[config.mk]
export PLATFORM = ihp-sg13g2
export DESIGN_NAME = merge_serializer_flat
export DESIGN_NICKNAME = d
export VERILOG_FILES = /design/src/rtl/merge_serializer_if.sv /design/src/rtl/merge_serializer.sv /design/src/flat_wrapper.sv
export SDC_FILE = /design/constraint.sdc
export NUM_CORES = 1
export LEC_CHECK = 0
export BUFFER_PORTS_ARGS = -buffer_cell sg13g2_buf_2
export CELL_PAD_IN_SITES_DETAIL_PLACEMENT = 1
export CELL_PAD_IN_SITES_GLOBAL_PLACEMENT = 2
export CORE_MARGIN = 24
export CORE_UTILIZATION = 44
export DETAILED_ROUTE_END_ITERATION = 7
export PLACE_DENSITY_LB_ADDON = 0.1
export SETUP_SLACK_MARGIN = 0.05
export SLEW_MARGIN = 0
export SYNTH_ARGS = -nofsm -noshare
export SYNTH_HDL_FRONTEND = slang
export SYNTH_SLANG_ARGS = --single-unit
[constraint.sdc]
create_clock -name clk -period 1.7 [get_ports clk]
set_input_delay 0.17 -clock clk [delete_from_list [all_inputs] [get_ports clk]]
set_output_delay 0.17 -clock clk [all_outputs]
set_load 0.02 [all_outputs]
[src/rtl/merge_serializer_if.sv]
// Word-in / element-out stream bundle for merge_serializer; slave is the serializer side.
// out_last exists only when SERIALIZER_LAST_EN is defined.
interface merge_serializer_if #(
    parameter int WIDTH = 3
);
    logic [4*WIDTH-1:0] in_data;
    logic [1:0]         in_s;
    logic               in_valid;
    logic               in_ready;
    logic [WIDTH-1:0]   out_data;
    logic [1:0]         out_s;
    logic [1:0]         out_idx;
    logic               out_valid;
    logic               out_ready;
`ifdef SERIALIZER_LAST_EN
    logic               out_last;
`endif

    modport master (
        output in_data, in_s, in_valid, out_ready,
        input  in_ready, out_data, out_s, out_idx, out_valid
`ifdef SERIALIZER_LAST_EN
        , input out_last
`endif
    );

    modport slave (
        input  in_data, in_s, in_valid, out_ready,
        output in_ready, out_data, out_s, out_idx, out_valid
`ifdef SERIALIZER_LAST_EN
        , output out_last
`endif
    );
endinterface

[src/rtl/merge_serializer.sv]
// Serializes merged words (K = in_s+1 elements) one element per clock via a 2-deep word FIFO.
// Element 0 one edge after acceptance when idle; out_ready=0 holds all out_*; SERIALIZER_LAST_EN adds out_last.
module merge_serializer #(
    parameter int WIDTH = 3
) (
    input  logic               clk,
    input  logic               rst,
    merge_serializer_if.slave  ser_if
);
    localparam int WW = 4 * WIDTH;

    typedef enum logic {IDLE, EMIT} state_t;

    logic [WW+1:0] mem_q [2];
    logic          wr_ptr_q;
    logic          rd_ptr_q;
    logic [1:0]    cnt_q, cnt_d;
    state_t        state_q, state_d;
    logic [WW-1:0] word_q, word_d;
    logic [1:0]    s_q, s_d;
    logic [1:0]    idx_q, idx_d;
    logic          push, pop, xfer, fifo_nempty;
    logic [WW+1:0] head;

    assign ser_if.in_ready  = (cnt_q != 2'd2);
    assign push             = ser_if.in_valid && ser_if.in_ready;
    assign fifo_nempty      = (cnt_q != 2'd0);
    assign head             = mem_q[rd_ptr_q];
    assign xfer             = (state_q == EMIT) && ser_if.out_ready;

    assign ser_if.out_valid = (state_q == EMIT);
    assign ser_if.out_data  = word_q[WIDTH-1:0];
    assign ser_if.out_s     = s_q;
    assign ser_if.out_idx   = idx_q;

    always_comb begin
        unique case ({push, pop})
            2'b10:   cnt_d = cnt_q + 2'd1;
            2'b01:   cnt_d = cnt_q - 2'd1;
            default: cnt_d = cnt_q;
        endcase
    end

    // The word register shifts right so the current element always sits in the low bits.
    always_comb begin
        state_d = state_q;
        word_d  = word_q;
        s_d     = s_q;
        idx_d   = idx_q;
        pop     = 1'b0;
        case (state_q)
            IDLE: begin
                if (fifo_nempty) begin
                    pop     = 1'b1;
                    word_d  = head[WW-1:0];
                    s_d     = head[WW+1:WW];
                    idx_d   = 2'd0;
                    state_d = EMIT;
                end
            end
            EMIT: begin
                if (xfer) begin
                    if (idx_q != s_q) begin
                        idx_d  = idx_q + 2'd1;
                        word_d = word_q >> WIDTH;
                    end else if (fifo_nempty) begin
                        pop    = 1'b1;
                        word_d = head[WW-1:0];
                        s_d    = head[WW+1:WW];
                        idx_d  = 2'd0;
                    end else begin
                        state_d = IDLE;
                    end
                end
            end
            default: state_d = IDLE;
        endcase
    end

    always_ff @(posedge clk or posedge rst) begin
        if (rst) begin
            mem_q[0] <= '0;
            mem_q[1] <= '0;
            wr_ptr_q <= 1'b0;
            rd_ptr_q <= 1'b0;
            cnt_q    <= 2'd0;
            state_q  <= IDLE;
            word_q   <= '0;
            s_q      <= 2'd0;
            idx_q    <= 2'd0;
        end else begin
            if (push) begin
                mem_q[wr_ptr_q] <= {ser_if.in_s, ser_if.in_data};
                wr_ptr_q        <= ~wr_ptr_q;
            end
            if (pop) begin
                rd_ptr_q <= ~rd_ptr_q;
            end
            cnt_q   <= cnt_d;
            state_q <= state_d;
            word_q  <= word_d;
            s_q     <= s_d;
            idx_q   <= idx_d;
        end
    end

`ifdef SERIALIZER_LAST_EN
    logic last_q, last_d;

    assign last_d          = (state_d == EMIT) && (idx_d == s_d);
    assign ser_if.out_last = last_q;

    always_ff @(posedge clk or posedge rst) begin
        if (rst) begin
            last_q <= 1'b0;
        end else begin
            last_q <= last_d;
        end
    end
`endif

endmodule

[src/flat_wrapper.sv]
// flat-port wrapper written by rule: the top's interface ports become plain ports
module merge_serializer_flat 
#(
    parameter int WIDTH = 3
)
  (clk, rst, ser_if_in_data, ser_if_in_s, ser_if_in_valid, ser_if_out_ready, ser_if_in_ready, ser_if_out_data, ser_if_out_s, ser_if_out_idx, ser_if_out_valid);
  merge_serializer_if #(.WIDTH(WIDTH)) ser_if_i ();
  input  logic clk;
  input  logic rst;
  input wire logic [$bits(ser_if_i.in_data)-1:0] ser_if_in_data;
  input wire logic [$bits(ser_if_i.in_s)-1:0] ser_if_in_s;
  input wire logic [$bits(ser_if_i.in_valid)-1:0] ser_if_in_valid;
  input wire logic [$bits(ser_if_i.out_ready)-1:0] ser_if_out_ready;
  output wire logic [$bits(ser_if_i.in_ready)-1:0] ser_if_in_ready;
  output wire logic [$bits(ser_if_i.out_data)-1:0] ser_if_out_data;
  output wire logic [$bits(ser_if_i.out_s)-1:0] ser_if_out_s;
  output wire logic [$bits(ser_if_i.out_idx)-1:0] ser_if_out_idx;
  output wire logic [$bits(ser_if_i.out_valid)-1:0] ser_if_out_valid;
  assign ser_if_i.in_data = ser_if_in_data;
  assign ser_if_i.in_s = ser_if_in_s;
  assign ser_if_i.in_valid = ser_if_in_valid;
  assign ser_if_i.out_ready = ser_if_out_ready;
  assign ser_if_in_ready = ser_if_i.in_ready;
  assign ser_if_out_data = ser_if_i.out_data;
  assign ser_if_out_s = ser_if_i.out_s;
  assign ser_if_out_idx = ser_if_i.out_idx;
  assign ser_if_out_valid = ser_if_i.out_valid;
  merge_serializer #(.WIDTH(WIDTH)) u_core (.clk(clk), .rst(rst), .ser_if(ser_if_i));
endmodule
==> flow_summary_export.csv, run 1 <==
group,metric,value,unit
critical_path,setup.worst_path.end_class,"flip-flop",
critical_path,path_max_fanout,6,
floorplanning,die-area,20750,um2
sta,rsz0062_at_grt,"no",
sta,worst_pin_slew,275.2,ps
sta,period_share,0.7431,
sta,hold_viol,0,
sta,maxSlewHeadroom,0.8903,
clock_tree,cts_sinks,49,
critical_path,r2r_cells,5,
synth,synth_most_common_cell,"dfrbpq_1",
synth,synth_area,4061,um2
route,wl,7.019,mm
placement,place_congestion,0.4819,
power_and_ir_drop,powerDensity,986.8,nW/um2
sta,fin_crit,1263,ps
clock_tree,numCtsBuffers,9,
synth,syn_area_per_cell,21.83,um2
critical_path,slowest_delay,240,ps
floorplanning,num_rows,24,
sta,max_freq,0.7916,GHz
sta,drv_fanout,0,
grt,antenna_found_initial,0,
grt,grt_max_degree,9,
synth,synthCells,186,
critical_path,r2r_start,"u_core.ser_if.out_idx[0]$_DFFE_PP0P_",
hold_path,min_to,"u_core.mem_q[4]$_DFFE_PP0P_",
cells_and_area,antenna_cells,0,
floorplanning,die_y,144.1,um
synth,yosys_most_used_dff,"dfrbpq_1",
synth,ys_ff_latch,49,
power_and_ir_drop,ir_drop,5.339,mV
sta,setup_viol,0,
clock_tree,postCtsSetupBuffers,0,
clock_tree,clkTransAtPathRegs,50,ps
synth,ys_seq_area_frac,0.5912,
cells_and_area,multi_input_area,1437,um2
clock_tree,cts-resized-gates,0,
route,post-route-drc-count,0,
floorplanning,ios,27,
route,dr_total_vias,1456,
critical_path,path_cells,"xnor2_1, a21o_1, nor2b_2, buf_1, a221oi_1",
cells_and_area,fillers,554,
synth,synth_area_leaders,"dfrbpq_1 59%, mux2_1 14%, a221oi_1 4.3%, buf_8 2.3%, nor2_1 2.3%",
sta,fin_setup_tns,0,ps
sta,final-max-slew-violation-count,0,
clock_tree,clockBufferDepth,2,
grt,grt_first_pass_wirelength,11.44,mm
hold_path,min_path_type,"in2reg",
critical_path,startpoint_type,"flip-flop",
critical_path,r2r_slack,440,ps
hold_path,worstHoldPathCells,2,
grt,grt_pass1_vias,1653,
critical_path,worstPathArrival,1360,ps
synth,ys_types,26,
route,first_pass_iters,4,
cells_and_area,regArea,2400,um2
grt,grtUsageTotal,0.04858,
synth,synth_common_cells,"49 x dfrbpq_1, 32 x mux2_1, 13 x nor2_1",
critical_path,critPathKind,"reg2reg",
flow_run,drv_cap,0,
route,drt-wirelength-per-cell,30.25,um
floorplanning,n_tap_cell,0,
floorplanning,start_util,0.4662,
sta,finClkSkew,5.243,ps
cells_and_area,final_util,0.5083,
clock_tree,clock-root-buffer,"buf_4",
critical_path,critical-path-slowest-cell,"dfrbpq_1",
synth,yosys.area.top_type,"dfrbpq_1",
hold_path,hold_start,"ser_if_in_data[4]",
clock_tree,insertion_delay,230,ps
placement,port_buffers,26,
clock_tree,cts_tree,"done",
cells_and_area,finalNetCount,245,
route,via_per_inst,6.276,
synth,syn-num-nets,204,
clock_tree,cts_max_level,3,
cells_and_area,area_delta_synth_final,9.026,%
route,ant_nets,0,
critical_path,reg2reg_to,"u_core.word_q[7]$_DFFE_PP0P_",
synth,yosys_warnings,1,
clock_tree,cts_hold_buf,0,
route,drtIter0Drc,79,
power_and_ir_drop,total_power,4.369,mW
status,outcome,"finished clean",
floorplanning,die_w,144.1,um
grt,gr-total-overflow,0,
power_and_ir_drop,p_leak,273.4,nW
critical_path,worstPathRequired,1800,ps
placement,dp_hpwl,5.419,mm
synth,yosysTopAreaCellShare,0.5912,
floorplanning,core,8709,um2
cells_and_area,drive_gt1_frac,0.2026,
where the power goes:
group	total [mW]	internal [mW]	switching, mW
Sequential	2.57	2.34	0.234
Combinational	1.33	0.684	0.646
Clock	0.464	0.208	0.257
Total	4.37	3.23	1.14
registers in the layout (all words and copies together) (netlist names):
signal                   count
u_core.mem_q                28
u_core.ser_if.out_idx        2
u_core.wr_ptr_q              1
u_core.rd_ptr_q              1
u_core.ser_if.out_s          2
u_core.ser_if.out_valid      1
u_core.word_q               12
u_core.cnt_q                 2
layout by cell type (no fill, tap or decap), types with 3 or more instances in the layout:
cell type   n
dfrbpq_1   49
mux2_1     32
buf_2      28
inv_1      19
buf_1      14
nor2_1     13
a221oi_1   12
nand2b_1   10
o21ai_1     9
buf_4       9
nand2_1     5
xnor2_1     4
nor2b_1     4
a21oi_1     4
nand3_1     3
a21o_1      3
metrics by stage:
step | cells | instance area [um2] | hold slack [ps] | worst slack [ps]
after floorplan | 186 | 4061 | 251.5 | 465.4
after global placement | 216 | 4258 | 289.4 | 474.5
after detailed placement | 216 | 4258 | 292.6 | 443.6
after CTS | 232 | 4427 | 126.1 | 415.6
after global routing | 232 | 4427 | 112.4 | 292.5
final | 232 | 4427 | 133.4 | 436.7
final cells by class:
type                    count  share of cell area
clock inverters             7            0.008607
inverters                  12             0.01475
multi-input cells         113              0.3246
clock buffers               9             0.02951
flip-flops and latches     49              0.5422
repair buffers             42             0.08033
critical path: cells and delay by family, from the launching register on:
kind / cells / cell delay [ps]
flops: 1 / 240
compound gates: 2 / 330
xor+xnor: 1 / 170
simple gates: 1 / 220
buf+inv: 1 / 170
worst max path at each step:
| stage | depth (start not counted) | end | slack (ps) | start |
|---|---|---|---|---|
| detailed placement | 5 | u_core.word_q[7]$_DFFE_PP0P_ | 440 | u_core.ser_if.out_idx[0]$_DFFE_PP0P_ |
| finish | 5 | u_core.word_q[7]$_DFFE_PP0P_ | 440 | u_core.ser_if.out_idx[0]$_DFFE_PP0P_ |
| CTS | 5 | u_core.word_q[7]$_DFFE_PP0P_ | 420 | u_core.ser_if.out_idx[0]$_DFFE_PP0P_ |
| global placement | 5 | u_core.word_q[7]$_DFFE_PP0P_ | 470 | u_core.ser_if.out_idx[0]$_DFFE_PP0P_ |
| floorplan | 1 | u_core.cnt_q[0]$_DFFE_PP0P_ | 470 | rst |
| global route | 5 | u_core.word_q[7]$_DFFE_PP0P_ | 290 | u_core.ser_if.out_idx[0]$_DFFE_PP0P_ |
cells by family (layout without fill, tap and decap cells):
family | Yosys count | count (layout) | share of synthesized area
DFF | 49 | 49 | 0.5912
xor gates and xnor gates | 6 | 6 | 0.02145
and+or+nand+nor | 44 | 44 | 0.09607
AOI/OAI and AO/OA | 30 | 30 | 0.08847
buffers and inverters | 24 | 70 | 0.05496
muxes | 33 | 33 | 0.1479
metal layers:
metal,GRT usage,wire [um],part of all wire
Metal2,0.1181,3727,0.53
Metal3,0.08027,3273,0.47
Metal4,0,18,0.0026
Metal5,0,0,0
No activity file was read; power rests on OpenSTA's default activity.
==> inputs of run 2 (changes only) <==
--- a/config.mk
+++ b/config.mk
@@ -5,11 +5,12 @@
 export SDC_FILE = /design/constraint.sdc
 export NUM_CORES = 1
 export LEC_CHECK = 0
+export ABC_AREA = 1
 export BUFFER_PORTS_ARGS = -buffer_cell sg13g2_buf_2
 export CELL_PAD_IN_SITES_DETAIL_PLACEMENT = 1
 export CELL_PAD_IN_SITES_GLOBAL_PLACEMENT = 2
 export CORE_MARGIN = 24
-export CORE_UTILIZATION = 44
+export CORE_UTILIZATION = 34
 export DETAILED_ROUTE_END_ITERATION = 7
 export PLACE_DENSITY_LB_ADDON = 0.1
 export SETUP_SLACK_MARGIN = 0.05
==> constraint.sdc (replaced) <==
create_clock -name clk -period 1.05 [get_ports clk]
set_input_delay 0.105 -clock clk [delete_from_list [all_inputs] [get_ports clk]]
set_output_delay 0.105 -clock clk [all_outputs]
set_load 0.02 [all_outputs]
==> flow_summary_export.csv, run 2 <==
group,metric,value,unit
status,outcome,"finished clean",
floorplanning,num_rows,28,
route,drtIter0Drc,86,
floorplanning,die_w,159.4,um
route,wl_metal2,4.239,mm
grt,grt_first_pass_wirelength,13.06,mm
synth,yosysTopAreaCellShare,0.5690,
power_and_ir_drop,power.share.combinational,0.388,
cells_and_area,antenna_cells,0,
route,drt-wirelength-per-cell,23.67,um
grt,gr-total-overflow,0,
cells_and_area,top_regs,"u_core.mem_q x28, u_core.word_q x12",
sta,timing.hold.ws,51.53,ps
cells_and_area,area_delta_synth_final,21.46,%
placement,port_buffers,26,
sta,period_share,0.9729,
grt,antenna_found_initial,0,
floorplanning,die_y,159.4,um
floorplanning,die-area,25410,um2
route,dr_total_vias,1936,
power_and_ir_drop,powerDensity,1557,nW/um2
clock_tree,clockBufferDepth,2,
power_and_ir_drop,netSwitchingPower,2.435,mW
sta,hold_viol,0,
clock_tree,cts_sinks,49,
cells_and_area,final_util,0.4347,
critical_path,path_max_fanout,5,
critical_path,worstPathArrival,1130,ps
route,wl,8.286,mm
synth,ys_types,18,
power_and_ir_drop,p_leak,412.2,nW
sta,layout_setup_ws,28.43,ps
route,via_per_inst,5.531,
critical_path,startpoint_type,"flip-flop",
route,ant_nets,0,
placement,dp_hpwl,6.019,mm
placement,pre_cts_ws,-152.7,ps
synth,synth_area,4218,um2
route,first_pass_iters,4,
floorplanning,n_tap_cell,0,
power_and_ir_drop,clkPwrFrac,0.098,
sta,finClkSkew,6.300,ps
clock_tree,clkTransAtPathRegs,50,ps
synth,synth_area_leaders,"dfrbpq_1 57%, o21ai_1 9.7%, nand2_1 9.6%, a21oi_1 6.9%, inv_1 3.6%",
cells_and_area,fillers,839,
critical_path,critPathKind,"reg2reg",
sta,worst_pin_slew,241.6,ps
route,dr_wl_metal3,4.029,mm
clock_tree,clock-root-buffer,"buf_4",
power_and_ir_drop,swShare,0.3053,
sta,max_freq,0.9789,GHz
cells_and_area,final_common_cell,"nand2_1",
synth,yosys.area.top_type,"dfrbpq_1",
synth,synth_common_cells,"56 x nand2_1, 49 x dfrbpq_1, 45 x o21ai_1",
grt,grtUsageTotal,0.04503,
cells_and_area,largest_register_ffs,28,
floorplanning,core,11790,um2
cells_and_area,drive_gt1_frac,0.2371,
power_and_ir_drop,seqPwrFrac,0.514,
grt,grt_max_degree,9,
clock_tree,cts_hold_buf,0,
synth,yosys_warnings,1,
sta,final-max-slew-violation-count,0,
critical_path,setup.worst_path.end_class,"flip-flop",
synth,syn-num-nets,284,
sta,rsz0062_at_grt,"yes",
synth,yosys_most_used_dff,"dfrbpq_1",
synth,synth_most_common_cell,"nand2_1",
synth,ys_seq_area_frac,0.5690,
floorplanning,ios,27,
sta,setup_viol,0,
power_and_ir_drop,p_int,5.540,mW
cells_and_area,layout_common_cells,"55 x nand2_1, 45 x o21ai_1, 44 x dfrbpq_1",
cells_and_area,finalNetCount,363,
grt,grt_pass1_vias,2186,
sta,fin_crit,1022,ps
sta,maxSlewHeadroom,0.9036,
synth,syn_area_per_cell,15.86,um2
synth,synthCells,266,
power_and_ir_drop,total_power,7.976,mW
clock_tree,cts_max_level,3,
power_and_ir_drop,ir_drop,17.00,mV
flow_run,drv_cap,0,
floorplanning,start_util,0.3579,
sta,drv_fanout,0,
critical_path,worstPathRequired,1160,ps
placement,place_congestion,0.4856,
route,wl_metal4,17,um
clock_tree,numCtsBuffers,9,
cells_and_area,largest-register,"u_core.mem_q",
hold_path,min_path_type,"in2reg",
route,post-route-drc-count,0,
synth,ys_ff_latch,49,
clock_tree,insertion_delay,240,ps
clock_tree,cts_tree,"done",
## run 2: cell count changes after synthesis, sizes merged, moves of 3 or more
cell / delta
o21ai: +36
a21oi: +26
a21o: -3
mux2: -33
inv: +17
buf: +4
nand2: +55
nor2b: -5
a221oi: -12
## run 2: power groups by stage
stage               Combinational, mW  Sequential (mW)  Clock (mW)
floorplan                        1.83             4.07           0
global placement                 2.56             4.12           0
detailed placement               2.61             4.12           0
CTS                              2.73             4.09       0.813
global route                     3.52             4.18       0.876
finish                           3.10             4.10       0.784
## run 2: final timing paths
check,start,to,slack (ps),cells after the start
max,u_core.ser_if.out_s[0]$_DFFE_PP0P_,u_core.ser_if.out_s[1]$_DFFE_PP0P_,30,7
min,ser_if_in_data[2],u_core.mem_q[16]$_DFFE_PP0P_,50,3
max reg2reg,u_core.ser_if.out_s[0]$_DFFE_PP0P_,u_core.ser_if.out_s[1]$_DFFE_PP0P_,30,7
min reg2reg,u_core.mem_q[13]$_DFFE_PP0P_,u_core.mem_q[13]$_DFFE_PP0P_,290,2
max in group asynchronous,rst,u_core.mem_q[22]$_DFFE_PP0P_,590,4
min in group asynchronous,rst,u_core.word_q[5]$_DFFE_PP0P_,180,3
## run 2: routing by layer
metal,share of wire,GRT usage
Metal5,0,0
Metal4,0.0021,0
Metal3,0.49,0.08046
Metal2,0.51,0.1017
## run 2: critical path: stages, from the launching register on
cell	delay (ps)
dfrbpq_2	200
xnor2_1	120
nand2_1	100
nand2_2	70
buf_2	110
nand2_2	90
buf_1	110
o21ai_1	100
## run 2: kinds of logic after synthesis
group | Yosys count | synth area share
xor+xnor | 5 | 0.01720
flops | 49 | 0.5690
compound gates | 77 | 0.1656
buf+inv | 45 | 0.08129
simple gates | 90 | 0.1669
## run 2: through the flow
stage	instances	instance area [um2]	setup TNS, ps
global route	350	5124	-128.8
global placement	311	4616	0
CTS	333	4854	0
finish	350	5124	0
detailed placement	312	4623	-815.1
floorplan	266	4220	0
## run 2: final cells by class
type | instances | area (um2) | share of cell area
clock buffers | 9 | 130.6 | 0.02550
inverters | 29 | 163.3 | 0.03187
repair buffers | 84 | 872.7 | 0.1703
clock inverters | 7 | 38.10 | 0.007436
multi-input cells | 172 | 1510 | 0.2946
flip-flops and latches | 49 | 2410 | 0.4703
## run 2: what timing repair did
action | in CTS | in global routing
setup endpoints to repair | 27 | 43
resized for setup | 8 | 27
setup buffers | 6 | 18
endpoints found under the hold margin | 0 | 0
pin swaps | 3 | 8
==> inputs of run 3 (changes only) <==
--- a/config.mk
+++ b/config.mk
@@ -6,12 +6,13 @@
 export NUM_CORES = 1
 export LEC_CHECK = 0
 export ABC_AREA = 1
-export BUFFER_PORTS_ARGS = -buffer_cell sg13g2_buf_2
+export BUFFER_PORTS_ARGS = -buffer_cell sg13g2_buf_1
 export CELL_PAD_IN_SITES_DETAIL_PLACEMENT = 1
 export CELL_PAD_IN_SITES_GLOBAL_PLACEMENT = 2
 export CORE_MARGIN = 24
 export CORE_UTILIZATION = 34
 export DETAILED_ROUTE_END_ITERATION = 7
+export HOLD_SLACK_MARGIN = 0.05
 export PLACE_DENSITY_LB_ADDON = 0.1
 export SETUP_SLACK_MARGIN = 0.05
 export SLEW_MARGIN = 0
==> flow_summary_export.csv, run 3 (same netlist as run 2, synthesis figures left out) <==
group,metric,value,unit
cells_and_area,area_delta_synth_final,24.30,%
sta,drv_fanout,0,
critical_path,setup.worst_path.end_class,"flip-flop",
clock_tree,clock-root-buffer,"buf_4",
floorplanning,n_tap_cell,0,
floorplanning,start_util,0.3579,
route,wl,7.997,mm
route,ant_nets,0,
clock_tree,insertion_delay,240,ps
critical_path,crit_path_end,"u_core.word_q[0]$_DFFE_PP0P_",
cells_and_area,top_regs,"u_core.mem_q x28, u_core.word_q x12",
critical_path,r2r_cells,6,
placement,dp_hpwl,5.979,mm
cells_and_area,final_common_cell,"buf_1",
route,drtIter0Drc,76,
cells_and_area,finalNetCount,368,
sta,finClkSkew,10.07,ps
power_and_ir_drop,p_leak,408.6,nW
floorplanning,core,11790,um2
critical_path,slowest_delay,210,ps
critical_path,startpoint_type,"flip-flop",
grt,grt_first_pass_wirelength,12.77,mm
cells_and_area,fillers,827,
sta,max_freq,1.024,GHz
floorplanning,num_rows,28,
floorplanning,die-area,25410,um2
sta,hold_viol,0,
grt,grt_busiest_layer,"Metal2",
critical_path,path_cells,"nor2_2, buf_2, a21oi_1, nand2b_1, o21ai_1, a21oi_2",
cells_and_area,largest-register,"u_core.mem_q",
route,dr_total_vias,1957,
critical_path,reg2reg_to,"u_core.word_q[0]$_DFFE_PP0P_",
hold_path,min_path_type,"in2reg",
route,first_pass_iters,4,
floorplanning,ios,27,
power_and_ir_drop,powerDensity,1567,nW/um2
flow_run,drv_cap,0,
critical_path,r2r_slack,70,ps
floorplanning,die_w,159.4,um
cells_and_area,drive_gt1_frac,0.1915,
sta,worst_pin_slew,243.5,ps
critical_path,worstPathArrival,1090,ps
sta,setup_viol,0,
clock_tree,cts_tree,"done",
route,drt-wirelength-per-cell,22.53,um
sta,maxSlewHeadroom,0.9029,
critical_path,path_max_fanout,8,
grt,gr-total-overflow,0,
cells_and_area,antenna_cells,0,
sta,timing.hold.ws,62.61,ps
clock_tree,cts_sinks,49,
sta,final-max-slew-violation-count,0,
clock_tree,clkTransAtPathRegs,50,ps
floorplanning,die_y,159.4,um
clock_tree,cts_max_level,3,
grt,grt_pass1_vias,2177,
power_and_ir_drop,ir_drop,14.08,mV
grt,metal2_usage,0.09765,
grt,globalRoutemetal4Util,0,
placement,pre_cts_ws,18.11,ps
grt,grt_max_degree,9,
sta,rsz0062_at_grt,"yes",
cells_and_area,largest_register_ffs,28,
critical_path,r2r_start,"u_core.cnt_q[1]$_DFFE_PP0P_",
critical_path,critPathKind,"reg2reg",
route,via_per_inst,5.513,
critical_path,critPathLaunch,"u_core.cnt_q[1]$_DFFE_PP0P_",
grt,antenna_found_initial,0,
critical_path,worstPathRequired,1160,ps
sta,period_share,0.9303,
sta,layout_setup_ws,73.20,ps
placement,place_congestion,0.4842,
clock_tree,numCtsBuffers,9,
placement,port_buffers,26,
status,outcome,"finished clean",
route,post-route-drc-count,0,
clock_tree,clockBufferDepth,2,
cells_and_area,layout_common_cells,"60 x buf_1, 56 x nand2_1, 45 x o21ai_1",
sta,fin_crit,976.8,ps
grt,grtUsageTotal,0.04358,
grt,use_metal3,0.07843,
critical_path,critical-path-slowest-cell,"dfrbpq_2",
[run 3: cell count changes in the layout (fill, tap and decap cells not counted), sizes merged]
cell and change:
dlygate4sd3 +4, buf +1
[run 3: stage by stage]
| step | instance area (um2) | power (mW) | utilization | TNS, ps | cells |
|---|---|---|---|---|---|
| finish | 5244 | 8.215 | 0.4449 | 0 | 355 |
| global route | 5244 | 8.811 | 0.4449 | -5.995 | 355 |
| CTS | 4866 | 7.554 | 0.4129 | 0 | 341 |
| detailed placement | 4570 | 6.623 | 0.3878 | 0 | 314 |
| global placement | 4570 | 6.598 | 0.3878 | 0 | 314 |
| floorplan | 4220 | 5.904 | - | 0 | 266 |
[run 3: what timing repair did]
item                       CTS  global route
setup endpoints to repair   18            48
setup buffers                8            15
hold endpoints to repair     3             2
gates resized for setup      5            48
hold buffers                 3             1
pin swaps                    0             7
[run 3: where the power goes]
group | internal (mW) | switching, mW | total [mW]
clock | 0.337 | 0.441 | 0.778
combinational | 1.59 | 1.74 | 3.32
sequential | 3.79 | 0.323 | 4.11
[run 3: final cells by class]
type / instances / area (um2) / share of cell area
Sequential cell: 49 / 2411 / 0.4599
Inverter: 29 / 163.3 / 0.03114
Clock inverter: 7 / 38.10 / 0.007266
Multi-Input combinational cell: 172 / 1564 / 0.2983
Clock buffer: 9 / 130.6 / 0.02491
Timing Repair Buffer: 89 / 936.2 / 0.1785
[run 3: how the worst min path moves through the flow]
stage / startpoint / cells past startpoint / slack [ps] / end
finish: ser_if_in_data[9] / 3 / 60 / u_core.mem_q[23]$_DFFE_PP0P_
global route: ser_if_in_data[3] / 3 / 50 / u_core.mem_q[17]$_DFFE_PP0P_
CTS: ser_if_in_data[10] / 3 / 50 / u_core.mem_q[10]$_DFFE_PP0P_
detailed placement: u_core.mem_q[26]$_DFFE_PP0P_ / 2 / 280 / u_core.mem_q[26]$_DFFE_PP0P_
global placement: u_core.mem_q[26]$_DFFE_PP0P_ / 2 / 280 / u_core.mem_q[26]$_DFFE_PP0P_
floorplan: ser_if_out_ready / 2 / 210 / u_core.ser_if.out_idx[0]$_DFFE_PP0P_
[run 3: layer usage]
layer / wire length [um] / up-vias
Metal4: 31 / 0
Metal1: - / 1059
Metal5: 0 / -
Metal2: 4002 / 892
Metal3: 3962 / 6
[run 3: critical path: cells and delay by family (launching register included)]
kind | cells | cell delay (ps)
AOI/OAI and AO/OA | 3 | 190
DFF | 1 | 210
and+or+nand+nor | 2 | 280
buffers and inverters | 1 | 170
